--- config.mk ---
export PLATFORM = ihp-sg13g2
export DESIGN_NAME = tile_skip_scheduler_flat
export DESIGN_NICKNAME = d
export VERILOG_FILES = /design/src/rtl/tile_sched_pkg.sv /design/src/rtl/tile_sched_if.sv /design/src/rtl/tile_out_reg.sv /design/src/rtl/tile_skip_scheduler.sv /design/src/flat_wrapper.sv
export SDC_FILE = /design/constraint.sdc
export NUM_CORES = 1
export LEC_CHECK = 0
export BUFFER_PORTS_ARGS = -buffer_cell sg13g2_buf_2
export CELL_PAD_IN_SITES_DETAIL_PLACEMENT = 0
export CELL_PAD_IN_SITES_GLOBAL_PLACEMENT = 1
export CORE_MARGIN = 35
export CORE_UTILIZATION = 45
export CTS_CLUSTER_SIZE = 6
export DETAILED_ROUTE_END_ITERATION = 10
export PLACE_DENSITY_LB_ADDON = 0.1
export REMOVE_ABC_BUFFERS = 1
export SLEW_MARGIN = 20
export SYNTH_ARGS = -nofsm -noshare
export SYNTH_HDL_FRONTEND = slang
export SYNTH_HIERARCHICAL = 1
export SYNTH_SLANG_ARGS = --single-unit
export TNS_END_PERCENT = 1
--- constraint.sdc ---
create_clock -name clk -period 2.4 [get_ports clk]
set_input_delay 0.36 -clock clk [delete_from_list [all_inputs] [get_ports clk]]
set_output_delay 0.36 -clock clk [all_outputs]
set_load 0.01 [all_outputs]
--- src/rtl/tile_sched_pkg.sv ---
// Shared types and default widths for the tile skip scheduler and its stream stages.
package tile_sched_pkg;

    localparam int TSS_ADDR_W = 16;
    localparam int TSS_TILE_W = 12;

    typedef enum logic [1:0] {
        IDLE  = 2'd0,
        SCAN  = 2'd1,
        DRAIN = 2'd2,
        FIN   = 2'd3
    } tss_state_e;

    typedef struct packed {
        logic [TSS_TILE_W-1:0] idx;
    } tile_t;

endpackage

--- src/rtl/tile_sched_if.sv ---
// Bundle of layer control, mask ROM port and tile output stream of the scheduler.
// Stream rule: a tile transfers on a cycle with tile_valid && tile_ready; once raised,
// tile_valid and tile_idx stay stable until that cycle, and tile_ready alone has no effect.
interface tile_sched_if import tile_sched_pkg::*; #(
    parameter int ADDR_W = TSS_ADDR_W,
    parameter int TILE_W = TSS_TILE_W
) ();

    logic              start;
    logic [ADDR_W-1:0] mask_base;
    logic [TILE_W-1:0] num_tiles;
    logic [ADDR_W-1:0] mask_addr;
    logic              mask_bit;
    logic              tile_valid;
    logic              tile_ready;
    logic [TILE_W-1:0] tile_idx;
    logic              busy;
    logic              done;
    logic [TILE_W-1:0] active_count;
    logic [TILE_W-1:0] skipped_count;

    modport master (
        input  start, mask_base, num_tiles, mask_bit, tile_ready,
        output mask_addr, tile_valid, tile_idx, busy, done, active_count, skipped_count
    );

    modport slave (
        output start, mask_base, num_tiles, mask_bit, tile_ready,
        input  mask_addr, tile_valid, tile_idx, busy, done, active_count, skipped_count
    );

endinterface

--- src/rtl/tile_out_reg.sv ---
// Single-entry valid/ready output register: load wins over clear, holds otherwise.
module tile_out_reg import tile_sched_pkg::*; #(
    parameter type data_t = tile_t
) (
    input  logic  clk,
    input  logic  rst,
    input  logic  load_i,
    input  data_t data_i,
    input  logic  ready_i,
    output logic  valid_o,
    output data_t data_o,
    output logic  free_o
);

    logic  valid_q, valid_d;
    data_t data_q, data_d;

    always_comb begin
        valid_d = valid_q;
        data_d  = data_q;
        if (load_i) begin
            valid_d = 1'b1;
            data_d  = data_i;
        end else if (ready_i) begin
            valid_d = 1'b0;
        end
    end

    always_ff @(posedge clk) begin
        if (rst) begin
            valid_q <= 1'b0;
            data_q  <= '0;
        end else begin
            valid_q <= valid_d;
            data_q  <= data_d;
        end
    end

    assign valid_o = valid_q;
    assign data_o  = data_q;
    assign free_o  = !valid_q || ready_i;

endmodule

--- src/rtl/tile_skip_scheduler.sv ---
// Walks one layer's tile mask, streams out tiles whose bit is set and skips the rest
// at one per cycle, counting both kinds and pulsing done at the end of the layer.
module tile_skip_scheduler import tile_sched_pkg::*; #(
    parameter int ADDR_W = TSS_ADDR_W,
    parameter int TILE_W = TSS_TILE_W
) (
    input  logic        clk,
    input  logic        rst,
    tile_sched_if.master bus,
    output tss_state_e  dbg_state_o
);

    typedef logic [TILE_W-1:0] idx_t;

    tss_state_e        state_q, state_d;
    logic [ADDR_W-1:0] base_q, base_d;
    logic [ADDR_W-1:0] addr_q, addr_d;
    idx_t              num_q, num_d;
    idx_t              idx_q, idx_d;
    idx_t              act_q, act_d;
    idx_t              skip_q, skip_d;

    idx_t next_idx;
    logic advance;
    logic out_load;
    logic out_valid;
    logic out_free;
    idx_t out_idx;

    assign next_idx = idx_q + TILE_W'(1);

    always_comb begin
        state_d  = state_q;
        base_d   = base_q;
        addr_d   = addr_q;
        num_d    = num_q;
        idx_d    = idx_q;
        act_d    = act_q;
        skip_d   = skip_q;
        advance  = 1'b0;
        out_load = 1'b0;
        unique case (state_q)
            IDLE: begin
                if (bus.start) begin
                    base_d  = bus.mask_base;
                    addr_d  = bus.mask_base;
                    num_d   = bus.num_tiles;
                    idx_d   = '0;
                    act_d   = '0;
                    skip_d  = '0;
                    state_d = (bus.num_tiles == '0) ? FIN : SCAN;
                end
            end
            SCAN: begin
                if (!bus.mask_bit) begin
                    skip_d  = skip_q + TILE_W'(1);
                    advance = 1'b1;
                end else if (out_free) begin
                    out_load = 1'b1;
                    act_d    = act_q + TILE_W'(1);
                    advance  = 1'b1;
                end
                // End is tested before incrementing so a full-range layer never wraps idx.
                if (advance) begin
                    if (idx_q == num_q - TILE_W'(1)) begin
                        state_d = DRAIN;
                    end else begin
                        idx_d  = next_idx;
                        addr_d = base_q + ADDR_W'(next_idx);
                    end
                end
            end
            DRAIN: begin
                if (!out_valid || bus.tile_ready) begin
                    state_d = FIN;
                end
            end
            FIN: begin
                state_d = IDLE;
            end
            default: state_d = IDLE;
        endcase
    end

    always_ff @(posedge clk) begin
        if (rst) begin
            state_q <= IDLE;
            base_q  <= '0;
            addr_q  <= '0;
            num_q   <= '0;
            idx_q   <= '0;
            act_q   <= '0;
            skip_q  <= '0;
        end else begin
            state_q <= state_d;
            base_q  <= base_d;
            addr_q  <= addr_d;
            num_q   <= num_d;
            idx_q   <= idx_d;
            act_q   <= act_d;
            skip_q  <= skip_d;
        end
    end

    tile_out_reg #(.data_t(idx_t)) u_out (
        .clk     (clk),
        .rst     (rst),
        .load_i  (out_load),
        .data_i  (idx_q),
        .ready_i (bus.tile_ready),
        .valid_o (out_valid),
        .data_o  (out_idx),
        .free_o  (out_free)
    );

    assign bus.mask_addr     = addr_q;
    assign bus.tile_valid    = out_valid;
    assign bus.tile_idx      = out_idx;
    assign bus.busy          = (state_q != IDLE);
    assign bus.done          = (state_q == FIN);
    assign bus.active_count  = act_q;
    assign bus.skipped_count = skip_q;
    assign dbg_state_o       = state_q;

endmodule

--- src/flat_wrapper.sv ---
// flat-port wrapper written by rule: the top's interface ports become plain ports
module tile_skip_scheduler_flat import tile_sched_pkg::*;
#(
    parameter int ADDR_W = TSS_ADDR_W,
    parameter int TILE_W = TSS_TILE_W
)
  (clk, rst, dbg_state_o, bus_start, bus_mask_base, bus_num_tiles, bus_mask_bit, bus_tile_ready, bus_mask_addr, bus_tile_valid, bus_tile_idx, bus_busy, bus_done, bus_active_count, bus_skipped_count);
  tile_sched_if #(.ADDR_W(ADDR_W), .TILE_W(TILE_W)) bus_i ();
  input  logic clk;
  input  logic rst;
  output tss_state_e dbg_state_o;
  input wire logic [$bits(bus_i.start)-1:0] bus_start;
  input wire logic [$bits(bus_i.mask_base)-1:0] bus_mask_base;
  input wire logic [$bits(bus_i.num_tiles)-1:0] bus_num_tiles;
  input wire logic [$bits(bus_i.mask_bit)-1:0] bus_mask_bit;
  input wire logic [$bits(bus_i.tile_ready)-1:0] bus_tile_ready;
  output wire logic [$bits(bus_i.mask_addr)-1:0] bus_mask_addr;
  output wire logic [$bits(bus_i.tile_valid)-1:0] bus_tile_valid;
  output wire logic [$bits(bus_i.tile_idx)-1:0] bus_tile_idx;
  output wire logic [$bits(bus_i.busy)-1:0] bus_busy;
  output wire logic [$bits(bus_i.done)-1:0] bus_done;
  output wire logic [$bits(bus_i.active_count)-1:0] bus_active_count;
  output wire logic [$bits(bus_i.skipped_count)-1:0] bus_skipped_count;
  assign bus_i.start = bus_start;
  assign bus_i.mask_base = bus_mask_base;
  assign bus_i.num_tiles = bus_num_tiles;
  assign bus_i.mask_bit = bus_mask_bit;
  assign bus_i.tile_ready = bus_tile_ready;
  assign bus_mask_addr = bus_i.mask_addr;
  assign bus_tile_valid = bus_i.tile_valid;
  assign bus_tile_idx = bus_i.tile_idx;
  assign bus_busy = bus_i.busy;
  assign bus_done = bus_i.done;
  assign bus_active_count = bus_i.active_count;
  assign bus_skipped_count = bus_i.skipped_count;
  tile_skip_scheduler #(.ADDR_W(ADDR_W), .TILE_W(TILE_W)) u_core (.clk(clk), .rst(rst), .bus(bus_i), .dbg_state_o(dbg_state_o));
endmodule
==> results of run 1 <==
==> worst max-delay path by stage <==
stage | endpoint | start | slack, ns | cells past startpoint
after global routing | u_core/bus.mask_addr[15] | u_core/idx_q[6] | 0.08 | 12
final | u_core/bus.mask_addr[11] | u_core/idx_q[3] | 0.28 | 11
after floorplan | u_core/idx_q[5] | u_core/num_q[0] | 0.18 | 10
after CTS | u_core/bus.mask_addr[15] | u_core/idx_q[6] | 0.25 | 11
after global placement | u_core/bus.mask_addr[15] | u_core/idx_q[6] | 0.30 | 11
after detailed placement | u_core/bus.mask_addr[15] | u_core/idx_q[6] | 0.27 | 11
==> what timing repair did <==
| item | CTS | global route |
|---|---|---|
| hold buffers | 0 | 0 |
| setup buffers | 0 | 2 |
| endpoints found under the setup margin | 0 | 2 |
==> flip-flops by register name, summed over array words and instances (netlist names) <==
name	cells
u_core/base_q	16
u_core/bus.mask_addr	16
u_core/num_q	12
u_core/bus.active_count	12
u_core/u_out/valid_o	1
u_core/idx_q	12
u_core/u_out/data_o	12
u_core/bus.skipped_count	12
u_core/dbg_state_o	2
==> synth_stat cells, types with 4 or more instances <==
library cell,count,area share [%]
a21oi_1,86,6.9
buf_2,9,0.72
and2_1,13,1.0
or2_1,5,0.40
or3_1,5,0.56
nand3b_1,8,0.90
or4_1,4,0.51
a22oi_1,14,1.3
nor2_1,87,5.6
nor3_1,13,1.0
nand2b_1,27,2.2
nor2b_1,9,0.72
nand2_1,113,7.2
inv_1,33,1.6
nand3_1,22,1.8
a21o_1,14,1.6
xor2_1,20,2.6
buf_8,15,3.1
nor4_1,14,1.3
xnor2_1,35,4.5
mux2_1,7,1.1
buf_1,31,2.0
nand4_1,7,0.67
a221oi_1,10,1.3
o21ai_1,37,3.0
buf_4,5,0.64
a21oi_2,8,1.0
and3_1,12,1.3
dfrbpq_1,95,41
==> metrics by stage <==
stage | worst slack, ns | hold WS, ns | power, mW | utilization, % | cell area [µm²]
after floorplan | 0.179 | 0.271 | 2.59 | - | 11200
after global placement | 0.303 | 0.285 | 2.80 | 51.2 | 12600
after detailed placement | 0.274 | 0.290 | 2.81 | 51.2 | 12600
after CTS | 0.250 | 0.202 | 4.32 | 54.3 | 13300
after global routing | 0.0758 | 0.183 | 4.44 | 54.3 | 13300
final | 0.277 | 0.229 | 4.28 | 54.3 | 13300
==> per-layer routing <==
metal / vias up / GRT usage (%) / share of wire, % / routed length [µm]
Metal4: 2 / 0.0249 / 2.4 / 607
Metal1: 3006 / - / - / -
Metal5: - / 0 / 0.0080 / 2
Metal3: 129 / 11.0 / 47 / 11800
Metal2: 2549 / 14.7 / 50 / 12500
==> logic make-up after synthesis <==
group | count (synthesis)
mux | 7
simple gates | 353
xor+xnor | 55
other cells | 2
buf+inv | 94
flops | 95
compound gates | 169
==> cell type report <==
type	instances	area, µm²
clock buffers	17	749
clock inverters	1	5.44
fillers	1444	11200
inverters	33	180
multi-input cells	584	5710
flip-flops and latches	95	4650
tie cells	95	689
repair buffers	161	1350
==> power groups by stage <==
stage               Combinational [mW]  Clock [mW]  Sequential (mW)
floorplan                        0.277           0             2.31
global placement                 0.488           0             2.31
detailed placement               0.494           0             2.32
CTS                              0.496        1.52             2.30
global route                     0.554        1.58             2.30
finish                           0.492        1.49             2.29
==> metrics.md, run 1 <==
| Metric | Value |
|---|---|
| Die area | 52300 µm² |
| Hold Path End | u_core/base_q[15] |
| Non-filler instance count after layout | 986 |
| R2r setup slk | 0.28 ns |
| Setup Viol. Count Final | 0 |
| Number of diodes | 0 |
| Worst rel slew slack | 82.8% |
| Hold WC Path Type | in -> reg |
| Delay-heaviest family, CP | simple AND/OR/NAND/NOR gates |
| CP Capture Type | flip-flop |
| # Taps | 0 |
| Synthesized cell area | 11300 µm² |
| Switching power | 836 µW |
| CP startpoint kind | flip-flop |
| Clock Skew | 0.0183 ns |
| Leak pwr | 757 nW |
| Iteration-0 DRC Markers | 304 |
| P_int | 3.44 mW |
| Unique masters post-synth | 38 |
| Via/cell ratio | 5.77 |
| CTS tree | done |
| Net Sw Frac | 19.5% |
| Crit path kind | reg -> reg |
| Detail Route Antenna Nets | 0 |
| Root buf cell | buf_8 |
| Failing checks | max-fanout violations |
| Total CTS buffers | 17 |
| Rows | 41 |
| Placed cell count | 966 |
| Largest net degree at the start of global routing | 17 |
| Count of final hold-check violations | 0 |
| Sequential-to-total area share from yosys stat | 41.0% |
| IO Pins | 90 |
| Avg WL per Cell | 25.3 µm |
| H-tree lvl count | 4 |
| Final min period | 2.12 ns |
| GRT Total Usage | 6.35% |
| Share of cells above drive strength 1 | 13.3% |
| Leading register cell type out of synthesis | dfrbpq_1 |
| First-pass GRT wire length | 38.5 mm |
| CTS Sinks | 95 |
| Placed wire-length estimate | 20.1 mm |
| CP Data Arrival Time | 2.30 ns |
| Complex-gate fraction of the synthesized area | 15.1% |
| Crit Path Max Fanout | 8 |
| Hold path cells | 2 |
| Clock Tree Buf Depth | 2 |
| Via count | 5686 |
| Max-cap violations | 0 |
| Setup_tns | 0 ns |
| Period utilization | 88.5% |
| Number of antenna violations at the first check in global routing | 0 |
| Max-slew violations | 0 |
| Gate power share | 11.5% |
| Clk pwr share | 34.9% |
| Required @ worst endpoint | 2.58 ns |
| Xor/xnor share of the synthesized area | 7.04% |
| Initial Util | 46.2% |
| Reg2reg end | u_core/bus.mask_addr[11] |
| Worst slew pin tran | 0.432 ns |
| CP Cell Sequence | buf_1 -> nand2_1 -> a221oi_1 -> nor4_1 -> nor4_2 -> nor4_1 -> nor3_2 -> nand2_1 -> mux2_1 -> or4_1 -> a21oi_1 |
| HP Start | rst |
| Max stage delay cell, worst path | nor3_2 |
| Post-CTS sizing | 0 |
| R2r worst-path depth | 11 |
| NumNets Final | 1020 |
| Outcome | finished with violations |
| Core ar. | 24500 µm² |
| CTS clk-pin slew, worst paths | 0.03 ns |
| Combinational family with the most area after synthesis | simple AND/OR/NAND/NOR gates |
| Syn. warnings | 5 |
| Most frequent cells in the layout | 113 x nand2_1, 95 x dfrbpq_1, 95 x tiehi |
| Max incr delay on CP | 0.28 ns |
| Post-synthesis average cell area | 14.6 µm² |
| Vias in the first global route | 5865 |
| Fmax | 471 MHz |
| RSZ-0062 raised after global routing | false |
| PD cells | 321 nW/µm² |
| Routed wire length | 24.9 mm |
| Clock latency on the worst-skew pair | 0.31 ns |
| Reg power frac | 53.6% |
| RD Place Congestion | 0.534 |
| Mux share of post-synthesis cell area | 1.12% |
| Buffers & Inverters on Critical Path | 1 |
| Remaining DRCs | 0 |
| Maximum vdd drop | 11.0 mV |
| Port-buffer cells | 89 |
| Die Height | 229 µm |
| Gr ovfl total | 0 |
| Cells after Synth | 775 |
| Initial DRT Pass Iterations | 5 |
| Critical R2R Launch | u_core/idx_q[3] |
| Max-fanout violation count | 1 |
| Die Span X | 229 µm |
| Commonest non-fill, non-tap cell in the layout | nand2_1 |
| Layout overhead on the synthesized area | 17.7% |
| Synthesis-stage register bit count | 95 |
| Post-synthesis simple-gate area fraction | 27.2% |
(Power assumes the default switching activity.)
==> run 2, diff against run 1 <==
clock period = 2.6 ns   (was 2.4 ns; I/O delays follow)
==> run 2 against run 1 <==
Compared with the run above:
- the run still ends with max-fanout violations unresolved
- die area did not move
- clock skew is 0.0065 ns lower
- count of clock-buffer cells in the layout is the same
- critical path type unchanged
- critical endpoint is now u_core/bus.mask_addr[15]
- largest power group unchanged
- highest routed layer is now Metal4
==> metrics.md, run 2 (synthesized netlist as in run 1, its figures left out) <==
| Metric | Value |
|---|---|
| Outcome | finished with violations (unchanged) |
| Failing checks | max-fanout violations (unchanged) |
| Crit path kind | reg -> reg (unchanged) |
| Sequential Area | 4650 µm² (unchanged) |
| Fmax | 438 MHz (was 471 MHz) |
| First-pass GRT wire length | 38.3 mm (was 38.5 mm) |
| Die area | 52300 µm² (unchanged) |
| Clock latency on the worst-skew pair | 0.31 ns (about the same) |
| Metal2 usage in global routing | 14.8% (was 14.7%) |
| NumNets Final | 1014 (was 1020) |
| Setup Viol. Count Final | 0 (unchanged) |
| CTS Sinks | 95 (unchanged) |
| Vias in the first global route | 5872 (was 5865) |
| Max-slew violations | 0 (unchanged) |
| Busiest grt layer | Metal2 (unchanged) |
| CTS clk-pin slew, worst paths | 0.03 ns (about the same) |
| Port-buffer cells | 89 (unchanged) |
| CP Data Arrival Time | 2.46 ns (was 2.30 ns) |
| Iteration-0 DRC Markers | 277 (was 304) |
| Max stage delay cell, worst path | and4_1 (was nor3_2) |
| Most frequent cells in the layout | 113 x nand2_1, 95 x dfrbpq_1, 95 x tiehi (unchanged) |
| Initial DRT Pass Iterations | 4 (was 5) |
| Via count | 5725 (was 5686) |
| Routed wire length | 24.9 mm (about the same) |
| IO Pins | 90 (unchanged) |
| Core ar. | 24500 µm² (unchanged) |
| Crit Path Max Fanout | 8 (unchanged) |
| Post-CTS sizing | 0 (unchanged) |
| Detail Route Antenna Nets | 0 (unchanged) |
| Total CTS buffers | 17 (unchanged) |
| Die Span X | 229 µm (unchanged) |
| Placed cell count | 962 (was 966) |
| R2r worst-path depth | 11 (unchanged) |
| Period utilization | 87.9% (was 88.5%) |
| Final Util | 54.1% (was 54.3%) |
| # Taps | 0 (unchanged) |
| Die Height | 229 µm (unchanged) |
| CP Capture Type | flip-flop (unchanged) |
| Initial Util | 46.2% (unchanged) |
| Rows | 41 (unchanged) |
| Setup_tns | 0 ns (unchanged) |
| Max-fanout violation count | 1 (unchanged) |
| Worst rel slew slack | 83.2% (was 82.8%) |
| Leak pwr | 758 nW (was 757 nW) |
| Gr ovfl total | 0 (unchanged) |
| Remaining DRCs | 0 (unchanged) |
| Via/cell ratio | 5.84 (was 5.77) |
| Max-cap violations | 0 (unchanged) |
| CP Cell Sequence | buf_1 -> and4_1 -> nand3_1 -> nand2_2 -> a22oi_1 -> or4_1 -> nand3b_1 -> o21ai_1 -> nand3_1 -> xor2_1 -> o21ai_1 (was buf_1 -> nand2_1 -> a221oi_1 -> nor4_1 -> nor4_2 -> nor4_1 -> nor3_2 -> nand2_1 -> mux2_1 -> or4_1 -> a21oi_1) |
| Maximum vdd drop | 6.54 mV (was 11.0 mV) |
| Non-filler instance count after layout | 980 (was 986) |
| Number of diodes | 0 (unchanged) |
| Avg WL per Cell | 25.4 µm (was 25.3 µm) |
| PD cells | 296 nW/µm² (was 321 nW/µm²) |
| Max incr delay on CP | 0.29 ns (was 0.28 ns) |
| CTS Hold Bufs | 0 (unchanged) |
| Placed wire-length estimate | 20.2 mm (was 20.1 mm) |
| Worst slew pin tran | 0.421 ns (was 0.432 ns) |
| Postcts setup bufs | 0 (unchanged) |
| Count of final hold-check violations | 0 (unchanged) |
| # fillers | 1448 (was 1444) |
| Total power | 3.93 mW (was 4.28 mW) |
| RSZ-0062 raised after global routing | false (unchanged) |
| CTS tree | done (unchanged) |
| Multi-input logic area | 5710 µm² (unchanged) |
| RD Place Congestion | 0.536 (was 0.534) |
| CP startpoint kind | flip-flop (unchanged) |
| GRT Metal4 Usage | 0.0663% (was 0.0249%) |
| Layout overhead on the synthesized area | 17.1% (was 17.7%) |
| Commonest non-fill, non-tap cell in the layout | nand2_1 (unchanged) |
| GRT Total Usage | 6.33% (was 6.35%) |
| GR Util Metal3 | 10.8% (was 11.0%) |
| H-tree lvl count | 4 (unchanged) |
| Largest net degree at the start of global routing | 17 (unchanged) |
| Number of antenna violations at the first check in global routing | 0 (unchanged) |
| Clock Skew | 0.0118 ns (was 0.0183 ns) |
| Final min period | 2.28 ns (was 2.12 ns) |
| Hold path cells | 3 (was 2) |
| Share of cells above drive strength 1 | 13.1% (was 13.3%) |
| Root buf cell | buf_8 (unchanged) |
| Required @ worst endpoint | 2.78 ns (was 2.58 ns) |
| Clock Tree Buf Depth | 2 (unchanged) |
| Hold WC Path Type | in -> reg (unchanged) |
-- run 2: stage by stage --
stage / instance area, µm² / worst slack (ns) / hold slack, ns
4_1_cts: 13300 / 0.333 / 0.240
2_1_floorplan: 11200 / 0.379 / 0.271
3_5_place_dp: 12500 / 0.361 / 0.296
6_report: 13300 / 0.315 / 0.259
3_3_place_gp: 12500 / 0.446 / 0.284
5_1_grt: 13300 / 0.178 / 0.233
-- run 2: power by group --
group,internal [mW],switching (mW),total (mW)
clock network,0.922,0.438,1.36
logic,0.177,0.271,0.447
registers,2.07,0.0444,2.12
-- run 2: path summary, 6_finish.rpt --
check,start,endpoint,slack (ns)
hold / removal,bus_mask_base[10],u_core/base_q[10],0.26
setup reg to reg,u_core/idx_q[2],u_core/bus.mask_addr[15],0.32
setup / recovery,u_core/idx_q[2],u_core/bus.mask_addr[15],0.32
hold reg to reg,u_core/u_out/data_o[8],u_core/u_out/data_o[8],0.30
-- run 2: per-layer routing --
| layer | wire [µm] | up-vias | part of all wire, % |
|---|---|---|---|
| Metal5 | 0 | - | 0 |
| Metal4 | 674 | 0 | 2.7 |
| Metal3 | 11600 | 126 | 47 |
| Metal2 | 12600 | 2600 | 51 |
| Metal1 | - | 2999 | - |
-- run 2: worst max-delay path, delay by kind of cell (launching register included) --
family | cells | cell delay [ns]
buffers and inverters | 1 | 0.18
AOI/OAI and AO/OA | 3 | 0.44
DFF | 1 | 0.23
xor gates and xnor gates | 1 | 0.13
and+or+nand+nor | 6 | 1.17
-- run 2: final cells by class --
cell class	count	share of cell area [%]
Clock buffer	17	5.64
Clock inverter	1	0.0410
Inverter	33	1.35
Multi-Input combinational cell	584	43.0
Sequential cell	95	35.1
Tie cell	95	5.19
Timing Repair Buffer	155	9.70
==> run 3, diff against run 2 <==
ABC_AREA = 1   (was unset)
SETUP_SLACK_MARGIN = 0.1   (was unset)
SYNTH_HIERARCHICAL = unset   (was 1)
==> run 3 against run 2 <==
Compared with the run above:
- the run still ends with max-fanout violations unresolved
- routed wire length shrank 20%
- count of clock-buffer cells in the layout is the same
- largest cell class is now registers
- clock skew shrank 0.0067 ns
==> metrics.md, run 3 <==
| Metric | Value |
|---|---|
| Outcome | finished with violations (unchanged) |
| Failing checks | max-fanout violations (unchanged) |
| Top cells by count, synth | 95 x dfrbpq_1, 91 x a21oi_1, 75 x o21ai_1 (was 113 x nand2_1, 95 x dfrbpq_1, 87 x nor2_1) |
| Clock latency on the worst-skew pair | 0.30 ns (was 0.31 ns) |
| Vias in the first global route | 4709 (was 5872) |
| Port-buffer cells | 89 (unchanged) |
| Switching power | 1.44 mW (was 753 µW) |
| Count of final hold-check violations | 0 (unchanged) |
| DP Worst Slack | 0.241 ns (was 0.361 ns) |
| Synthesized cell area | 9520 µm² (was 11300 µm²) |
| Clock Skew | 0.00512 ns (was 0.0118 ns) |
| Die Span X | 215 µm (was 229 µm) |
| Gate power share | 26.0% (was 11.4%) |
| Mux share of post-synthesis cell area | 0% (was 1.12%) |
| Clock Tree Buf Depth | 2 (unchanged) |
| CP Cell Sequence | nor2_1 -> nand2b_1 -> nor3_2 -> nand2_1 -> nor2_1 -> nand2_1 -> nor2_1 -> nand2_1 -> o21ai_1 -> nand4_1 -> o21ai_1 -> nand4_1 -> nand2b_1 -> nand2_2 -> inv_4 -> buf_1 -> buf_1 -> o21ai_1 -> a21oi_1 (was buf_1 -> and4_1 -> nand3_1 -> nand2_2 -> a22oi_1 -> or4_1 -> nand3b_1 -> o21ai_1 -> nand3_1 -> xor2_1 -> o21ai_1) |
| Initial Util | 46.9% (was 46.2%) |
| Max-fanout violation count | 1 (unchanged) |
| Layout overhead on the synthesized area | 22.9% (was 17.1%) |
| Max incr delay on CP | 0.20 ns (was 0.29 ns) |
| Fmax | 434 MHz (was 438 MHz) |
| Share of cells above drive strength 1 | 14.3% (was 13.1%) |
| Largest net degree at the start of global routing | 17 (unchanged) |
| Worst slew pin tran | 0.364 ns (was 0.421 ns) |
| CP startpoint kind | flip-flop (unchanged) |
| Post-synthesis average cell area | 14.7 µm² (was 14.6 µm²) |
| NumNets Final | 896 (was 1014) |
| Root buf cell | buf_8 (unchanged) |
| CP Capture Type | flip-flop (unchanged) |
| Via/cell ratio | 5.30 (was 5.84) |
| PnR worst setup slack | 0.298 ns (was 0.315 ns) |
| CTS clk-pin slew, worst paths | 0.03 ns (about the same) |
| First-pass GRT wire length | 30.2 mm (was 38.3 mm) |
| Delay-heaviest family, CP | simple AND/OR/NAND/NOR gates (unchanged) |
| Period utilization | 88.5% (was 87.9%) |
| Main area contributors after synthesis | dfrbpq_1 49%, a21oi_1 8.7%, o21ai_1 7.1% (was dfrbpq_1 41%, nand2_1 7.2%, a21oi_1 6.9%) |
| Post-DP Area | 10900 µm² (was 12500 µm²) |
| Die Height | 215 µm (was 229 µm) |
| Gr ovfl total | 0 (unchanged) |
| # Taps | 0 (unchanged) |
| Yosys top cell by area | dfrbpq_1 (unchanged) |
| Final Instance Area | 11700 µm² (was 13300 µm²) |
| Most common cell in the synthesized netlist | dfrbpq_1 (was nand2_1) |
| GRT Total Usage | 5.73% (was 6.33%) |
| Leading register cell type out of synthesis | dfrbpq_1 (unchanged) |
| Buffers & Inverters on Critical Path | 3 (was 1) |
| H-tree lvl count | 4 (unchanged) |
| Non-filler instance count after layout | 862 (was 980) |
| Clk pwr share | 25.7% (was 34.7%) |
| Die area | 46400 µm² (was 52300 µm²) |
| Remaining DRCs | 0 (unchanged) |
| Unique masters post-synth | 32 (was 38) |
| Worst rel slew slack | 85.5% (was 83.2%) |
| Top-area cell type share of the netlist area | 48.9% (was 41.0%) |
| RD Place Congestion | 0.516 (was 0.536) |
| Rows | 37 (was 41) |
| Via count | 4570 (was 5725) |
| Avg WL per Cell | 23.1 µm (was 25.4 µm) |
| Number of diodes | 0 (unchanged) |
| CP Data Arrival Time | 2.48 ns (was 2.46 ns) |
| Total CTS buffers | 17 (unchanged) |
| Sequential-to-total area share from yosys stat | 48.9% (was 41.0%) |
| Max stage delay cell, worst path | dfrbpq_1 (was and4_1) |
| Synthesis-stage register bit count | 95 (unchanged) |
| Crit path kind | reg -> reg (unchanged) |
| P_int | 3.84 mW (was 3.17 mW) |
| Maximum vdd drop | 6.19 mV (was 6.54 mV) |
| Cells after Synth | 649 (was 775) |
| Placed wire-length estimate | 16.5 mm (was 20.2 mm) |
| Leak pwr | 584 nW (was 758 nW) |
| CTS Hold Bufs | 0 (unchanged) |
| Combinational family with the most area after synthesis | simple AND/OR/NAND/NOR gates (unchanged) |
| Hold_ws | 0.263 ns (was 0.259 ns) |
| Xor/xnor share of the synthesized area | 4.88% (was 7.04%) |
| Net Sw Frac | 27.2% (was 19.2%) |
| Crit Path Max Fanout | 8 (unchanged) |
| RSZ-0062 raised after global routing | false (unchanged) |
| Routed wire length | 19.9 mm (was 24.9 mm) |
| CTS Sinks | 95 (unchanged) |
| # fillers | 1178 (was 1448) |
| Required @ worst endpoint | 2.78 ns (about the same) |
| Most frequent cells in the layout | 95 x dfrbpq_1, 95 x tiehi, 91 x a21oi_1 (was 113 x nand2_1, 95 x dfrbpq_1, 95 x tiehi) |
| Core ar. | 20300 µm² (was 24500 µm²) |
| Final min period | 2.30 ns (was 2.28 ns) |
| Initial DRT Pass Iterations | 4 (unchanged) |
| Setup Viol. Count Final | 0 (unchanged) |
| Reg power frac | 48.2% (was 54.0%) |
| Iteration-0 DRC Markers | 217 (was 277) |
| Detail Route Antenna Nets | 0 (unchanged) |
| IO Pins | 90 (unchanged) |
| Number of antenna violations at the first check in global routing | 0 (unchanged) |
| Complex-gate fraction of the synthesized area | 16.6% (was 15.1%) |
| Max-cap violations | 0 (unchanged) |
| Syn. warnings | 1 (was 5) |
| CTS tree | done (unchanged) |
| Max-slew violations | 0 (unchanged) |
| Placed cell count | 842 (was 962) |
| Hold WC Path Type | in -> reg (unchanged) |
| PD cells | 451 nW/µm² (was 296 nW/µm²) |
| Post-synthesis simple-gate area fraction | 21.1% (was 27.2%) |
run 3: final timing paths:
check	cells after the start	slack, ns	to	startpoint
max	19	0.30	u_core.bus.mask_addr[4]	u_core.num_q[1]
max reg2reg	19	0.30	u_core.bus.mask_addr[4]	u_core.num_q[1]
min	3	0.26	u_core.num_q[11]	bus_num_tiles[11]
min reg2reg	2	0.30	u_core.bus.skipped_count[1]	u_core.bus.skipped_count[1]
run 3: power groups by stage:
| stage | Clock, mW | Sequential, mW | Combinational, mW |
|---|---|---|---|
| 6_report | 1.36 | 2.54 | 1.37 |
| 5_1_grt | 1.44 | 2.57 | 1.56 |
| 4_1_cts | 1.39 | 2.55 | 1.39 |
| 3_5_place_dp | 0 | 2.57 | 1.38 |
| 3_3_place_gp | 0 | 2.56 | 1.37 |
| 2_1_floorplan | 0 | 2.56 | 0.869 |
run 3: final cells by class:
cell class,count,area (µm²),area share [%]
clock buffer,17,749,6.41
clock inverter,1,5.44,0.0465
inverter,77,428,3.66
multi-input combinational,446,4060,34.7
sequential,95,4650,39.8
tie,95,689,5.89
timing repair buffer,131,1110,9.52
run 3: metrics by stage:
stage                     setup TNS [ns]  utilization (%)  power, mW
after floorplan                    -1.54                -       3.43
after global placement                 0             53.9       3.93
after detailed placement               0             53.9       3.95
after CTS                              0             57.6       5.33
after global routing                   0             57.7       5.57
final                                  0             57.7       5.28
run 3: worst reg2reg max path, stage delays in order (launching register included):
cell and delay [ns]:
dfrbpq_1 0.20, nor2_1 0.10, nand2b_1 0.13, nor3_2 0.13, nand2_1 0.10, nor2_1 0.11, nand2_1 0.10, nor2_1 0.13
nand2_1 0.08, o21ai_1 0.13, nand4_1 0.12, o21ai_1 0.06, nand4_1 0.15, nand2b_1 0.13, nand2_2 0.09, inv_4 0.06
buf_1 0.13, buf_1 0.11, o21ai_1 0.09, a21oi_1 0.04
run 3: cell families (layout without fill, tap and decap cells):
group,Yosys count,in the layout
DFF,95,95
other,1,95
xor gates and xnor gates,32,32
buffers and inverters,107,226
and+or+nand+nor,242,242
AOI/OAI and AO/OA,172,172
run 3: layer usage:
layer | part of all wire (%) | vias up | routed length [µm] | track usage (%)
Metal4 | 1.2 | 2 | 247 | 0
Metal1 | - | 2535 | - | -
Metal3 | 45 | 58 | 9060 | 9.58
Metal2 | 53 | 1975 | 10600 | 13.8
Metal5 | 0.040 | - | 8 | 0
run 3: what timing repair did:
item                       CTS  global route
gates resized for setup      0             2
setup endpoints to repair    0            26
setup buffers                0             2
